==> config.mk <==
export PLATFORM = ihp-sg13g2
export DESIGN_NAME = timer_bank
export DESIGN_NICKNAME = d
export VERILOG_FILES = /design/src/rtl/timer_pkg.sv /design/src/rtl/timer_chan.sv /design/src/rtl/timer_bank.sv
export SDC_FILE = /design/constraint.sdc
export NUM_CORES = 1
export LEC_CHECK = 0
export ABC_AREA = 1
export BUFFER_PORTS_ARGS = -buffer_cell sg13g2_buf_2
export CAP_MARGIN = 0
export CORE_ASPECT_RATIO = 1.2
export CORE_MARGIN = 24
export CORE_UTILIZATION = 60
export CTS_CLUSTER_DIAMETER = 150
export CTS_CLUSTER_SIZE = 5
export DETAILED_ROUTE_END_ITERATION = 16
export PLACE_DENSITY = 0.94
export SETUP_SLACK_MARGIN = 0.02
export SYNTH_ARGS = -nofsm -noshare
export SYNTH_HDL_FRONTEND = slang
export SYNTH_HIERARCHICAL = 1
export SYNTH_SLANG_ARGS = --single-unit
==> constraint.sdc <==
create_clock -name clk -period 3.7 [get_ports clk]
set_input_delay 0.37 -clock clk [delete_from_list [all_inputs] [get_ports clk]]
set_output_delay 0.37 -clock clk [all_outputs]
set_load 0.03 [all_outputs]
==> src/rtl/timer_pkg.sv <==
// Shared definitions for the timer bank: channel mode encodings and parameter limits.
package timer_pkg;

    typedef enum logic [1:0] {
        MODE_UP     = 2'b00,
        MODE_DOWN   = 2'b01,
        MODE_UPDOWN = 2'b10,
        MODE_RSVD   = 2'b11
    } mode_e;

    localparam int MIN_CHANNELS = 1;
    localparam int MAX_CHANNELS = 16;
    localparam int MIN_WIDTH    = 2;
    localparam int MAX_WIDTH    = 32;

endpackage

==> src/rtl/timer_chan.sv <==
// One counter channel: up, down or up-down counting on prescaler ticks,
// with start/stop control, terminal-event reload and a sticky event flag.
module timer_chan
    import timer_pkg::*;
#(
    parameter int WIDTH = 16
) (
    input  logic             clk,
    input  logic             rstn,
    input  logic             tick,
    input  logic [WIDTH-1:0] top,
    input  logic [1:0]       mode,
    input  logic             freerun,
    input  logic             start,
    input  logic             stop,
    input  logic             clr_it,
    output logic [WIDTH-1:0] cnt,
    output logic             run,
    output logic             it
);

    localparam logic [WIDTH-1:0] ONE = WIDTH'(1);

    mode_e            chan_mode;
    logic             down_dir;
    logic [WIDTH-1:0] load;
    logic             term;
    logic             turn;

    assign chan_mode = mode_e'(mode);

    // The reserved mode falls into the default arm and behaves as up-counting.
    always_comb begin
        load = (chan_mode == MODE_DOWN) ? top : '0;
        term = 1'b0;
        turn = 1'b0;
        if (run && tick) begin
            case (chan_mode)
                MODE_DOWN: term = (cnt == '0);
                MODE_UPDOWN: begin
                    term = (top == '0) || (down_dir && (cnt == '0));
                    turn = !down_dir && !term && (cnt >= top);
                end
                default: term = (cnt >= top);
            endcase
        end
    end

    always_ff @(posedge clk) begin
        if (!rstn) begin
            cnt      <= load;
            run      <= 1'b0;
            it       <= 1'b0;
            down_dir <= 1'b0;
        end else begin
            if (term)
                it <= 1'b1;
            else if (clr_it)
                it <= 1'b0;

            if (stop) begin
                run <= 1'b0;
            end else if (start) begin
                run      <= 1'b1;
                cnt      <= load;
                down_dir <= 1'b0;
            end else if (term) begin
                run      <= freerun;
                cnt      <= load;
                down_dir <= 1'b0;
            end else if (run && tick) begin
                if (turn) begin
                    down_dir <= 1'b1;
                    cnt      <= cnt - ONE;
                end else if (chan_mode == MODE_DOWN || (chan_mode == MODE_UPDOWN && down_dir)) begin
                    cnt <= cnt - ONE;
                end else begin
                    cnt <= cnt + ONE;
                end
            end
        end
    end

endmodule

==> src/rtl/timer_bank.sv <==
// Bank of independent timer channels sharing one free-running prescaler,
// with a registered interrupt request from the enabled sticky flags.
module timer_bank
    import timer_pkg::*;
#(
    parameter int CHANNELS = 4,
    parameter int WIDTH    = 16,
    parameter int PWIDTH   = 8
) (
    input  logic                      clk,
    input  logic                      rstn,
    input  logic [PWIDTH-1:0]         presc,
    input  logic [CHANNELS*WIDTH-1:0] top,
    input  logic [CHANNELS*2-1:0]     mode,
    input  logic [CHANNELS-1:0]       freerun,
    input  logic [CHANNELS-1:0]       start,
    input  logic [CHANNELS-1:0]       stop,
    input  logic [CHANNELS-1:0]       clr_it,
    input  logic [CHANNELS-1:0]       it_en,
    output logic [CHANNELS*WIDTH-1:0] cnt,
    output logic [CHANNELS-1:0]       run,
    output logic [CHANNELS-1:0]       it,
    output logic                      irq
);

    localparam logic [PWIDTH-1:0] PONE = PWIDTH'(1);

    logic [PWIDTH-1:0] pcnt;
    logic              tick;

    // Compare with >= so a live decrease of presc below pcnt ticks at once
    // instead of waiting for the counter to wrap.
    assign tick = (pcnt >= presc);

    always_ff @(posedge clk) begin
        if (!rstn)
            pcnt <= '0;
        else if (tick)
            pcnt <= '0;
        else
            pcnt <= pcnt + PONE;
    end

    for (genvar i = 0; i < CHANNELS; i++) begin : g_chan
        timer_chan #(
            .WIDTH(WIDTH)
        ) u_chan (
            .clk    (clk),
            .rstn   (rstn),
            .tick   (tick),
            .top    (top[i*WIDTH +: WIDTH]),
            .mode   (mode[i*2 +: 2]),
            .freerun(freerun[i]),
            .start  (start[i]),
            .stop   (stop[i]),
            .clr_it (clr_it[i]),
            .cnt    (cnt[i*WIDTH +: WIDTH]),
            .run    (run[i]),
            .it     (it[i])
        );
    end

    always_ff @(posedge clk) begin
        if (!rstn)
            irq <= 1'b0;
        else
            irq <= |(it & it_en);
    end

endmodule

==> out/results.ini, run 1 <==
[outcome]
status=finished, violations left
violations=max-fanout violations

[clock_tree]
clock_sinks=85
cts_tree=done
root_buffer=buf_8
postCtsSetupBuffers=0
h-tree-depth=4
insertion_delay_ns=0.30
post_cts_resized=0
cts_made_buffers=17
path_clk_slew_ns=0.03
cts_buffer_depth=2
ctsHoldBuffers=0

[timing]
fanout_violations=1
rsz0062_at_grt=false
worst_hold_slack_ns=0.2576
final_hold_viol_count=0
skew_ns=0.004460
drv_slew=0
fin_setup_tns_ns=0
clock.fmax_mhz=438.4
finalCritPeriodShare_pct=61.65
fin_crit_ns=2.281
finalSetupViolCount=0
tightestPinTransition_ns=0.4008
maxSlewHeadroom_pct=84.01

[placed_design]
place_area_um2=16880
port_buffers=174
dp_hpwl_mm=29.10
gp_congestion=0.5691

[yosys]
synth_xor_area_share_pct=2.683
synth.area.mux_share_pct=0
syn_avg_cell_area_um2=10.98
synthesis.area_um2=14610
ys.flop_type=dfrbpq_1
synth_compound_area_share_pct=13.45
yosys.area_share.simple_pct=45.70
netlist_instances=1331
yosys-top-cells-area=dfrbpq_1, nand2_1, nand3_1, nor2_1, inv_1
yosysTopAreaCellShare_pct=28.51
synth_largest_area_cell=dfrbpq_1
yosysMostFrequentCell=nand2_1
ys_seq_area_share_pct=28.51
synth_warnings=7
synth_comb_area_leader=simple AND/OR/NAND/NOR gates
synth_commonest_cells=nand2_1, inv_1, nor2_1
synth_seq_cells=85
ys_types=35

[power]
ir_drop_mv=3.901
p_total_w=0.002977
power_density_nw_per_um2=168.3
power.leakage_nw=462.4

[global_routing]
grt_max_degree=17
grt_pass1_vias=8927
antenna_found_initial=0
grt.overflow.total=0
grt_pass1_wl_mm=55.54
grtUsageTotal_pct=11.21

[setup_path]
crit_type=register to register
start_kind=register
cp.required_ns=3.88
critPathArrivalTime_ns=2.46
cp_max_fo=8
cp-startpoint=pcnt[3]
worstSetupEndpointType=register
r2r-start=pcnt[3]

[floorplanning]
pin_count=175
die_w_um=190.4
dieArea_um2=41700
start_util_pct=61.82
core_um2=23630
num_rows=44
taps=0
die_h_um=218.9

[worst_hold_path]
hold_class=primary input to register
hp-start=it_en[1]

[routing]
drtIter0Drc=742
drc_errors=0
num_vias=9565
dr.pass1.iters=7
postRouteAntennaNets=0
vias_per_cell=5.832
routed_wl_mm=35.62
route.detailed.wl_per_inst_um=21.72

[final_layout]
fin_nets=1733
drive_above_1_share_pct=17.62
utilization_pct=74.85
stdcell_area_um2=17690
fill_cells=1188
area_growth_pct=21.06
diodes=0

[job]
max-cap-violations=0

## cell type report
type / count / area (um^2) / share of cell area [%]
Multi-Input combinational cell: 1024 / 9034 / 51.08
Clock inverter: 11 / 59.88 / 0.3385
Clock buffer: 17 / 749.3 / 4.237
Tie cell: 85 / 616.9 / 3.488
Sequential cell: 85 / 4164 / 23.54
Inverter: 193 / 1114 / 6.299
Timing Repair Buffer: 225 / 1949 / 11.02
## layer usage
metal | vias up | part of all wire [%] | global-route usage (%) | routed length [um]
Metal4 | 3 | 7.7 | 0.2767 | 2728
Metal3 | 521 | 40 | 16.12 | 14170
Metal5 | - | 0.051 | 0 | 18
Metal2 | 4139 | 53 | 30.03 | 18700
Metal1 | 4902 | - | - | -
## registers in the layout (all words and copies together), names as in the netlist
register / cells
g_chan.u_chan/cnt: 64
g_chan.u_chan/down_dir: 4
g_chan.u_chan/it: 4
g_chan.u_chan/run: 4
irq: 1
pcnt: 8
## worst paths after layout
| path | to | slack [ns] | cells past startpoint |
|---|---|---|---|
| min reg2reg | g_chan[2].u_chan/down_dir | 0.32 | 2 |
| min | irq | 0.26 | 3 |
| max | g_chan[0].u_chan/cnt[4] | 1.42 | 22 |
| max reg2reg | g_chan[0].u_chan/cnt[4] | 1.42 | 22 |
## per-stage QoR
stage          setup WS, ns  instances
2_1_floorplan         1.854       1411
3_3_place_gp          1.313       1612
3_5_place_dp          1.219       1612
4_1_cts               1.396       1640
5_1_grt               1.071       1640
6_report              1.419       1640
## logic make-up (layout without fill, tap and decap cells)
kind of cell | count (synthesis) | in the layout
buffers and inverters | 217 | 446
AO/OA/AOI/OAI | 197 | 197
other | 5 | 85
AND/OR/NAND/NOR | 800 | 800
flip-flops | 85 | 85
XOR/XNOR | 27 | 27
## worst max-delay path, stage by stage, from the launching register on
cell and delay (ns):
dfrbpq_1 0.24, nor2_2 0.07, nor2_1 0.07, nand3_1 0.07, nand2_1 0.06, nand2_1 0.06, nand2_2 0.04, nand2_2 0.04
nand2_2 0.03, nand2_2 0.06, inv_1 0.12, nand2_1 0.12, nor4_1 0.21, nand2_1 0.11, nand2_2 0.06, buf_1 0.14
buf_1 0.18, inv_1 0.14, nand2_1 0.07, nand2_1 0.09, nor2b_1 0.08, nor3_1 0.05, nor2_1 0.05
## power breakdown
| part | switching [W] | internal, W | total [W] |
|---|---|---|---|
| clock | 0.000317 | 0.000656 | 0.000973 |
| combinational | 0.000386 | 0.000216 | 0.000602 |
| sequential | 0.0000705 | 0.00133 | 0.00140 |
## placed cells by master, fill, tap and decap left out
master,count
nand2_1,335
inv_1,183
buf_2,174
nor2_1,150
nand3_1,124
dfrbpq_1,85
tiehi,85
a21oi_1,74
o21ai_1,62
buf_1,51
a22oi_1,42
nand2_2,39
nand2b_1,36
nor2b_1,24
xnor2_1,21
nor2_2,18
nor4_1,18
buf_16,16
nor3_1,15
inv_2,14
nand4_1,13
a21oi_2,10
a221oi_1,9
nand3b_1,9
inv_4,7
xor2_1,6
and3_1,4
nor3_2,3
and2_1,3
nor4_2,3
nand2b_2,3
and4_1,2
nor2b_2,1
buf_8,1
Note: power is estimated with default switching activity, not from simulation.
==> run 2: changes to the inputs <==
--- a/config.mk
+++ b/config.mk
@@ -5,16 +5,16 @@
 export SDC_FILE = /design/constraint.sdc
 export NUM_CORES = 1
 export LEC_CHECK = 0
-export ABC_AREA = 1
+export ABC_AREA = 0
 export BUFFER_PORTS_ARGS = -buffer_cell sg13g2_buf_2
 export CAP_MARGIN = 0
 export CORE_ASPECT_RATIO = 1.2
 export CORE_MARGIN = 24
-export CORE_UTILIZATION = 60
+export CORE_UTILIZATION = 53
 export CTS_CLUSTER_DIAMETER = 150
 export CTS_CLUSTER_SIZE = 5
 export DETAILED_ROUTE_END_ITERATION = 16
-export PLACE_DENSITY = 0.94
+export PLACE_DENSITY = 0.88
 export SETUP_SLACK_MARGIN = 0.02
 export SYNTH_ARGS = -nofsm -noshare
 export SYNTH_HDL_FRONTEND = slang
==> constraint.sdc (replaced) <==
create_clock -name clk -period 1.9 [get_ports clk]
set_input_delay 0.19 -clock clk [delete_from_list [all_inputs] [get_ports clk]]
set_output_delay 0.19 -clock clk [all_outputs]
set_load 0.03 [all_outputs]
==> run 2 against run 1 <==
  * The flow finishes with violations (max-fanout violations, negative setup slack)
  * Final cell count shrank 2.9%
  * Clock skew grew 0.0039 ns
  * Register-to-register slack got worse by 1.4 ns
  * Critical path depth decreased by 10
  * Combinational power rose to 2.6 times the previous value
  * Count of clock-buffer cells in the layout unchanged
  * First-iteration DRC count increased by 32%
  * Critical path type unchanged
==> out/results.ini, run 2 <==
[final_layout]
fin_nets=1686
reg.largest.list=g_chan.u_chan/cnt x64, pcnt x8
final_common_cell=buf_2
stdcell_count=1593
area_growth_pct=30.27
final_cell_mix=buf_2, buf_1, inv_1
largest_reg_flops=64
stdcell_area_um2=19500
largest_register=g_chan.u_chan/cnt
diodes=0
drive_above_1_share_pct=21.59
utilization_pct=70.18

[setup_path]
slowest_delay_ns=0.25
critPathArrivalTime_ns=2.11
cp.required_ns=2.08
path_cells=or4_1 -> nor3_2 -> nand4_1 -> buf_2 -> nand3b_1 -> nor4_2 -> buf_1 -> a21oi_2 -> buf_2 -> o21ai_1 -> buf_1 -> o21ai_1
r2r_cells=12
crit_slowest_cell=or4_1
worstSetupEndpointType=register
r2r-start=g_chan[0].u_chan/cnt[3]
crit_type=register to register
ff2ff_setup_slack_ns=-0.03
critPathTopFamily=simple AND/OR/NAND/NOR gates
crit_buf_inv=4
worstReg2RegEnd=g_chan[0].u_chan/cnt[2]
start_kind=register
cp_max_fo=5

[global_routing]
antenna_found_initial=0
grt_pass1_wl_mm=62.15
grtUsageTotal_pct=11.26
grt.overflow.total=0
grt_max_degree=17
grt_pass1_vias=9399

[yosys]
synth_seq_cells=85
ys_seq_area_share_pct=27.82
ys.flop_type=dfrbpq_1
synth_commonest_cells=nand2_1, inv_1, dfrbpq_1
synth_largest_area_cell=dfrbpq_1
syn_avg_cell_area_um2=13.25
synthesis.area_um2=14970
netlist_instances=1130
yosysMostFrequentCell=nand2_1
yosys-top-cells-area=dfrbpq_1, a221oi_1, mux2_1, o21ai_1, nand2_1
yosysTopAreaCellShare_pct=27.82
synth_warnings=7
ys_types=43

[power]
ir_drop_mv=5.584
p_sw_w=0.001707
p_int_w=0.004521
seqPwrFrac_pct=44.3
swShare_pct=27.40
power.leakage_nw=651.8
power_frac_comb_pct=24.9
power_density_nw_per_um2=319.5
p_clk_share_pct=30.8

[routing]
drc_errors=0
routed_wl_mm=42.60
wl_metal4_mm=4.557
drtIter0Drc=978
wl_metal3_mm=17.12
vias_per_cell=6.651
wl_metal2_mm=20.85
route.detailed.wl_per_inst_um=26.74
postRouteAntennaNets=0
num_vias=10595
dr.pass1.iters=5

[placed_design]
port_buffers=174
place_area_um2=17660
gp_congestion=0.5445
dp_hpwl_mm=32.40
dpl.cell_count=1483

[timing]
clock.fmax_mhz=518.2
rsz0062_at_grt=true
finalSetupViolCount=3
fanout_violations=1
fin_crit_ns=1.930
final_hold_viol_count=0
finalCritPeriodShare_pct=101.6
fin_ws_ns=-0.02976
skew_ns=0.008348
maxSlewHeadroom_pct=88.65
tightestPinTransition_ns=0.2845
drv_slew=0

[floorplanning]
pin_count=175
dieArea_um2=46740
start_util_pct=53.87
num_rows=48
taps=0
core_um2=27780
die_w_um=201.4
die_h_um=232.1

[worst_hold_path]
min_to=g_chan[3].u_chan/run
hold_class=primary input to register
hp-start=stop[3]
min_delay_path_depth=3

[clock_tree]
cts_buffer_depth=2
root_buffer=buf_8
path_clk_slew_ns=0.03
cts_made_buffers=17
h-tree-depth=4
clock_sinks=85
insertion_delay_ns=0.30
cts_tree=done

[job]
max-cap-violations=0

[outcome]
status=finished, violations left
violations=max-fanout violations, negative setup slack

## run 2: cell count changes in the layout (fill, tap and decap cells not counted), sizes merged, moves of 44 or more
cell / previous run / this run
nand2: 374 / 94
buf: 242 / 425
inv: 204 / 101
nor2: 168 / 72
nand3: 124 / 61
mux2: 0 / 48
a221oi: 9 / 53
## run 2: what timing repair did
action | in CTS | in global routing
gates cloned | 0 | 0
setup endpoints to repair | 27 | 75
hold buffers | 0 | 0
gates resized for setup | 9 | 84
setup buffers | 25 | 62
pin swaps | 5 | 78
## run 2: worst max path at each step
stage                                  from                      end  slack, ns  depth (start not counted)
floorplan                           pcnt[2]  g_chan[0].u_chan/cnt[2]      -0.02                         13
finish              g_chan[0].u_chan/cnt[3]  g_chan[0].u_chan/cnt[2]      -0.03                         12
detailed placement                 presc[3]  g_chan[3].u_chan/cnt[4]      -0.09                         14
CTS                                 pcnt[2]  g_chan[1].u_chan/cnt[2]       0.02                         14
global placement                   presc[3]  g_chan[3].u_chan/cnt[8]       0.01                         14
global route        g_chan[0].u_chan/cnt[3]  g_chan[0].u_chan/cnt[2]      -0.10                         12
## run 2: cells by family (layout without fill, tap and decap cells)
kind of cell              count (synthesis)  count (layout)  synth area share, %
AOI/OAI and AO/OA                       246             246                18.14
xor gates and xnor gates                 37              37                3.589
buffers and inverters                   143             526                7.917
DFF                                      85              85                27.82
muxes                                    48              48                5.929
other                                     5              85               0.2425
and+or+nand+nor                         566             566                36.36
## run 2: worst reg2reg max path, stage by stage (launching register included)
cell and delay (ns):
dfrbpq_2 0.19, or4_1 0.25, nor3_2 0.13, nand4_1 0.11
buf_2 0.12, nand3b_1 0.16, nor4_2 0.19, buf_1 0.11
a21oi_2 0.05, buf_2 0.10, o21ai_1 0.20, buf_1 0.13
o21ai_1 0.07
## run 2: through the flow
step	hold slack, ns	power, W	setup WS [ns]	TNS [ns]
final	0.08102	0.006229	-0.02976	-0.06070
after floorplan	0.2694	0.003692	-0.02040	-0.08101
after CTS	0.05817	0.006131	0.02098	0
after detailed placement	0.3016	0.004184	-0.08751	-0.7678
after global placement	0.2953	0.004139	0.01364	0
after global routing	0.06217	0.006472	-0.1046	-2.153
## run 2: power groups by stage
stage | clock, W | sequential [W] | combinational, W
2_1_floorplan | 0 | 0.00290 | 0.000793
3_3_place_gp | 0 | 0.00276 | 0.00138
3_5_place_dp | 0 | 0.00277 | 0.00142
4_1_cts | 0.00194 | 0.00275 | 0.00144
5_1_grt | 0.00202 | 0.00278 | 0.00167
6_report | 0.00192 | 0.00276 | 0.00155
## run 2: cell type report
cell class,count,area (um^2)
clock buffer,17,749.3
clock inverter,11,59.88
fill,1305,8285
inverter,90,495.3
multi-input combinational,897,9731
sequential,85,4189
tie,85,616.9
timing repair buffer,408,3656
## run 2: metal layers
metal   GRT usage (%)  share of wire (%)  vias to the layer above
Metal1              -                  -                     5001
Metal3          15.83                 40                      810
Metal4         0.5210                 11                       18
Metal2          30.12                 49                     4766
Metal5              0               0.16                        -
==> run 3: changes to the inputs <==
--- a/config.mk
+++ b/config.mk
@@ -8,9 +8,11 @@
 export ABC_AREA = 0
 export BUFFER_PORTS_ARGS = -buffer_cell sg13g2_buf_2
 export CAP_MARGIN = 0
+export CELL_PAD_IN_SITES_DETAIL_PLACEMENT = 0
+export CELL_PAD_IN_SITES_GLOBAL_PLACEMENT = 1
 export CORE_ASPECT_RATIO = 1.2
 export CORE_MARGIN = 24
-export CORE_UTILIZATION = 53
+export CORE_UTILIZATION = 40
 export CTS_CLUSTER_DIAMETER = 150
 export CTS_CLUSTER_SIZE = 5
 export DETAILED_ROUTE_END_ITERATION = 16
==> run 3 against run 2 <==
  * The flow still finishes with violations (max-fanout violations, negative setup slack)
  * Worst hold slack worse by 0.0053 ns
  * Sequential share of layout area down 0.36 points
  * Register-to-register slack about the same
  * Die area up 25%
  * Clock power about the same
  * Total power up 0.44%
  * Largest power group unchanged
  * Critical endpoint is now g_chan[2].u_chan/cnt[7]
  * Combinational power about the same
  * Final area up 1.6%
  * Setup slack better by 0.011 ns
  * Clock skew up 0.013 ns
  * Final cell count up 2.0%
==> out/results.ini, run 3 (same netlist as run 2, synthesis figures left out) <==
[global_routing]
busiest_layer=Metal2
antenna_found_initial=0
grt_pass1_wl_mm=65.64
grtUsageTotal_pct=9.545
grt_max_degree=17
use_metal2_pct=25.13
grt.overflow.total=0
grtUsagemetal3_pct=14.05
grtUsagemetal4_pct=0.2075
grt_pass1_vias=9738

[floorplanning]
dieArea_um2=58370
die_h_um=259.9
start_util_pct=40.87
pin_count=175
core_um2=36620
die_w_um=224.6
num_rows=55
taps=0

[timing]
rsz0062_at_grt=true
worst_hold_slack_ns=0.07573
finalCritPeriodShare_pct=101.0
final_hold_viol_count=0
fin_crit_ns=1.919
drv_slew=0
finalSetupViolCount=2
clock.fmax_mhz=521.2
maxSlewHeadroom_pct=80.42
tightestPinTransition_ns=0.4909
fanout_violations=1
skew_ns=0.02166
fin_ws_ns=-0.01864

[final_layout]
diodes=0
reg.largest.list=g_chan.u_chan/cnt x64, pcnt x8
final_common_cell=buf_2
fin_nets=1718
final_cell_mix=buf_2, buf_1, inv_1
largest_reg_flops=64
area_growth_pct=32.36
stdcell_area_um2=19810
drive_above_1_share_pct=21.17
largest_register=g_chan.u_chan/cnt

[power]
p_clk_share_pct=31.0
seqPwrFrac_pct=44.1
swShare_pct=27.38
p_int_w=0.004542
power_frac_comb_pct=25.0
p_sw_w=0.001713
power.leakage_nw=1147
ir_drop_mv=10.49
power_density_nw_per_um2=315.8

[routing]
postRouteAntennaNets=0
vias_per_cell=6.191
drc_errors=0
num_vias=10061
route.detailed.wl_per_inst_um=26.74
routed_wl_mm=43.45
dr.pass1.iters=5
drtIter0Drc=844

[clock_tree]
root_buffer=buf_8
path_clk_slew_ns=0.03
cts_tree=done
cts_made_buffers=17
insertion_delay_ns=0.31
h-tree-depth=4
clock_sinks=85
cts_buffer_depth=2

[setup_path]
crit_type=register to register
slowest_delay_ns=0.22
cp.required_ns=2.07
worstSetupEndpointType=register
path_cells=or4_1 -> nor3_2 -> nand4_1 -> nand3b_1 -> nor4_2 -> buf_1 -> a21oi_2 -> and2_2 -> buf_1 -> a21o_1 -> a221oi_1
ff2ff_setup_slack_ns=-0.02
worstReg2RegEnd=g_chan[2].u_chan/cnt[7]
r2r-start=g_chan[2].u_chan/cnt[4]
cp-startpoint=g_chan[2].u_chan/cnt[4]
crit_top_cell=buf_1
r2r_cells=11
cp_max_fo=6
crit_slowest_cell=or4_1
start_kind=register
critPathArrivalTime_ns=2.09

[outcome]
violations=max-fanout violations, negative setup slack
status=finished, violations left

[placed_design]
port_buffers=174
place_area_um2=18220
dp_hpwl_mm=34.93
gp_congestion=0.5590

[worst_hold_path]
hold_class=primary input to register
min_to=g_chan[2].u_chan/cnt[8]
hp-start=top[40]
min_delay_path_depth=3

[job]
max-cap-violations=0

## run 3: changes by cell type in the layout (fill, tap and decap cells not counted), sizes merged
cell / change
buf: +32
## run 3: how the worst max path moves through the flow
stage | endpoint | slack, ns | depth (start not counted)
after global placement | g_chan[1].u_chan/cnt[10] | -0.08 | 14
after CTS | g_chan[0].u_chan/cnt[10] | 0.02 | 13
final | g_chan[2].u_chan/cnt[7] | -0.02 | 11
after global routing | g_chan[2].u_chan/cnt[7] | -0.17 | 11
after floorplan | g_chan[0].u_chan/cnt[2] | -0.02 | 13
after detailed placement | g_chan[1].u_chan/cnt[10] | -0.07 | 14
## run 3: worst max-delay path: cells and delay by family, from the launching register on
kind,cells,cell delay [ns]
buf+inv,2,0.22
flops,1,0.19
simple gates,6,1.07
compound gates,3,0.29
## run 3: metal layers
layer / wire (um) / part of all wire (%)
Metal4: 2216 / 5.1
Metal5: 33 / 0.076
Metal2: 23140 / 53
Metal3: 18060 / 42
## run 3: timing repair
action                                  4_1_cts  5_1_grt
endpoints found under the setup margin        7       67
pin swaps                                     7       80
gates resized for setup                       5       77
hold buffers                                  0        0
setup buffers                                 4       51
## run 3: power groups by stage
stage	clock (W)	combinational [W]	sequential, W
2_1_floorplan	0	0.000793	0.00290
4_1_cts	0.00198	0.00149	0.00275
3_3_place_gp	0	0.00146	0.00277
5_1_grt	0.00206	0.00170	0.00278
3_5_place_dp	0	0.00148	0.00277
6_report	0.00194	0.00156	0.00276
## run 3: final cells by class
class	instances	area, um^2
timing repair buffer	440	3995
inverter	90	497.1
sequential	85	4186
fill	2185	16810
multi-input combinational	897	9705
clock buffer	17	749.3
clock inverter	11	59.88
tie	85	616.9
## run 3: per-stage QoR
| step | utilization [%] | std cells | TNS, ns | setup slack, ns | total power (W) |
|---|---|---|---|---|---|
| after floorplan | - | 1210 | -0.08101 | -0.02040 | 0.003692 |
| after global placement | 49.74 | 1544 | -0.5113 | -0.08350 | 0.004230 |
| after detailed placement | 49.74 | 1544 | -0.7825 | -0.06820 | 0.004252 |
| after CTS | 52.11 | 1576 | 0 | 0.01525 | 0.006217 |
| after global routing | 54.09 | 1625 | -4.402 | -0.1665 | 0.006544 |
| final | 54.09 | 1625 | -0.02297 | -0.01864 | 0.006256 |
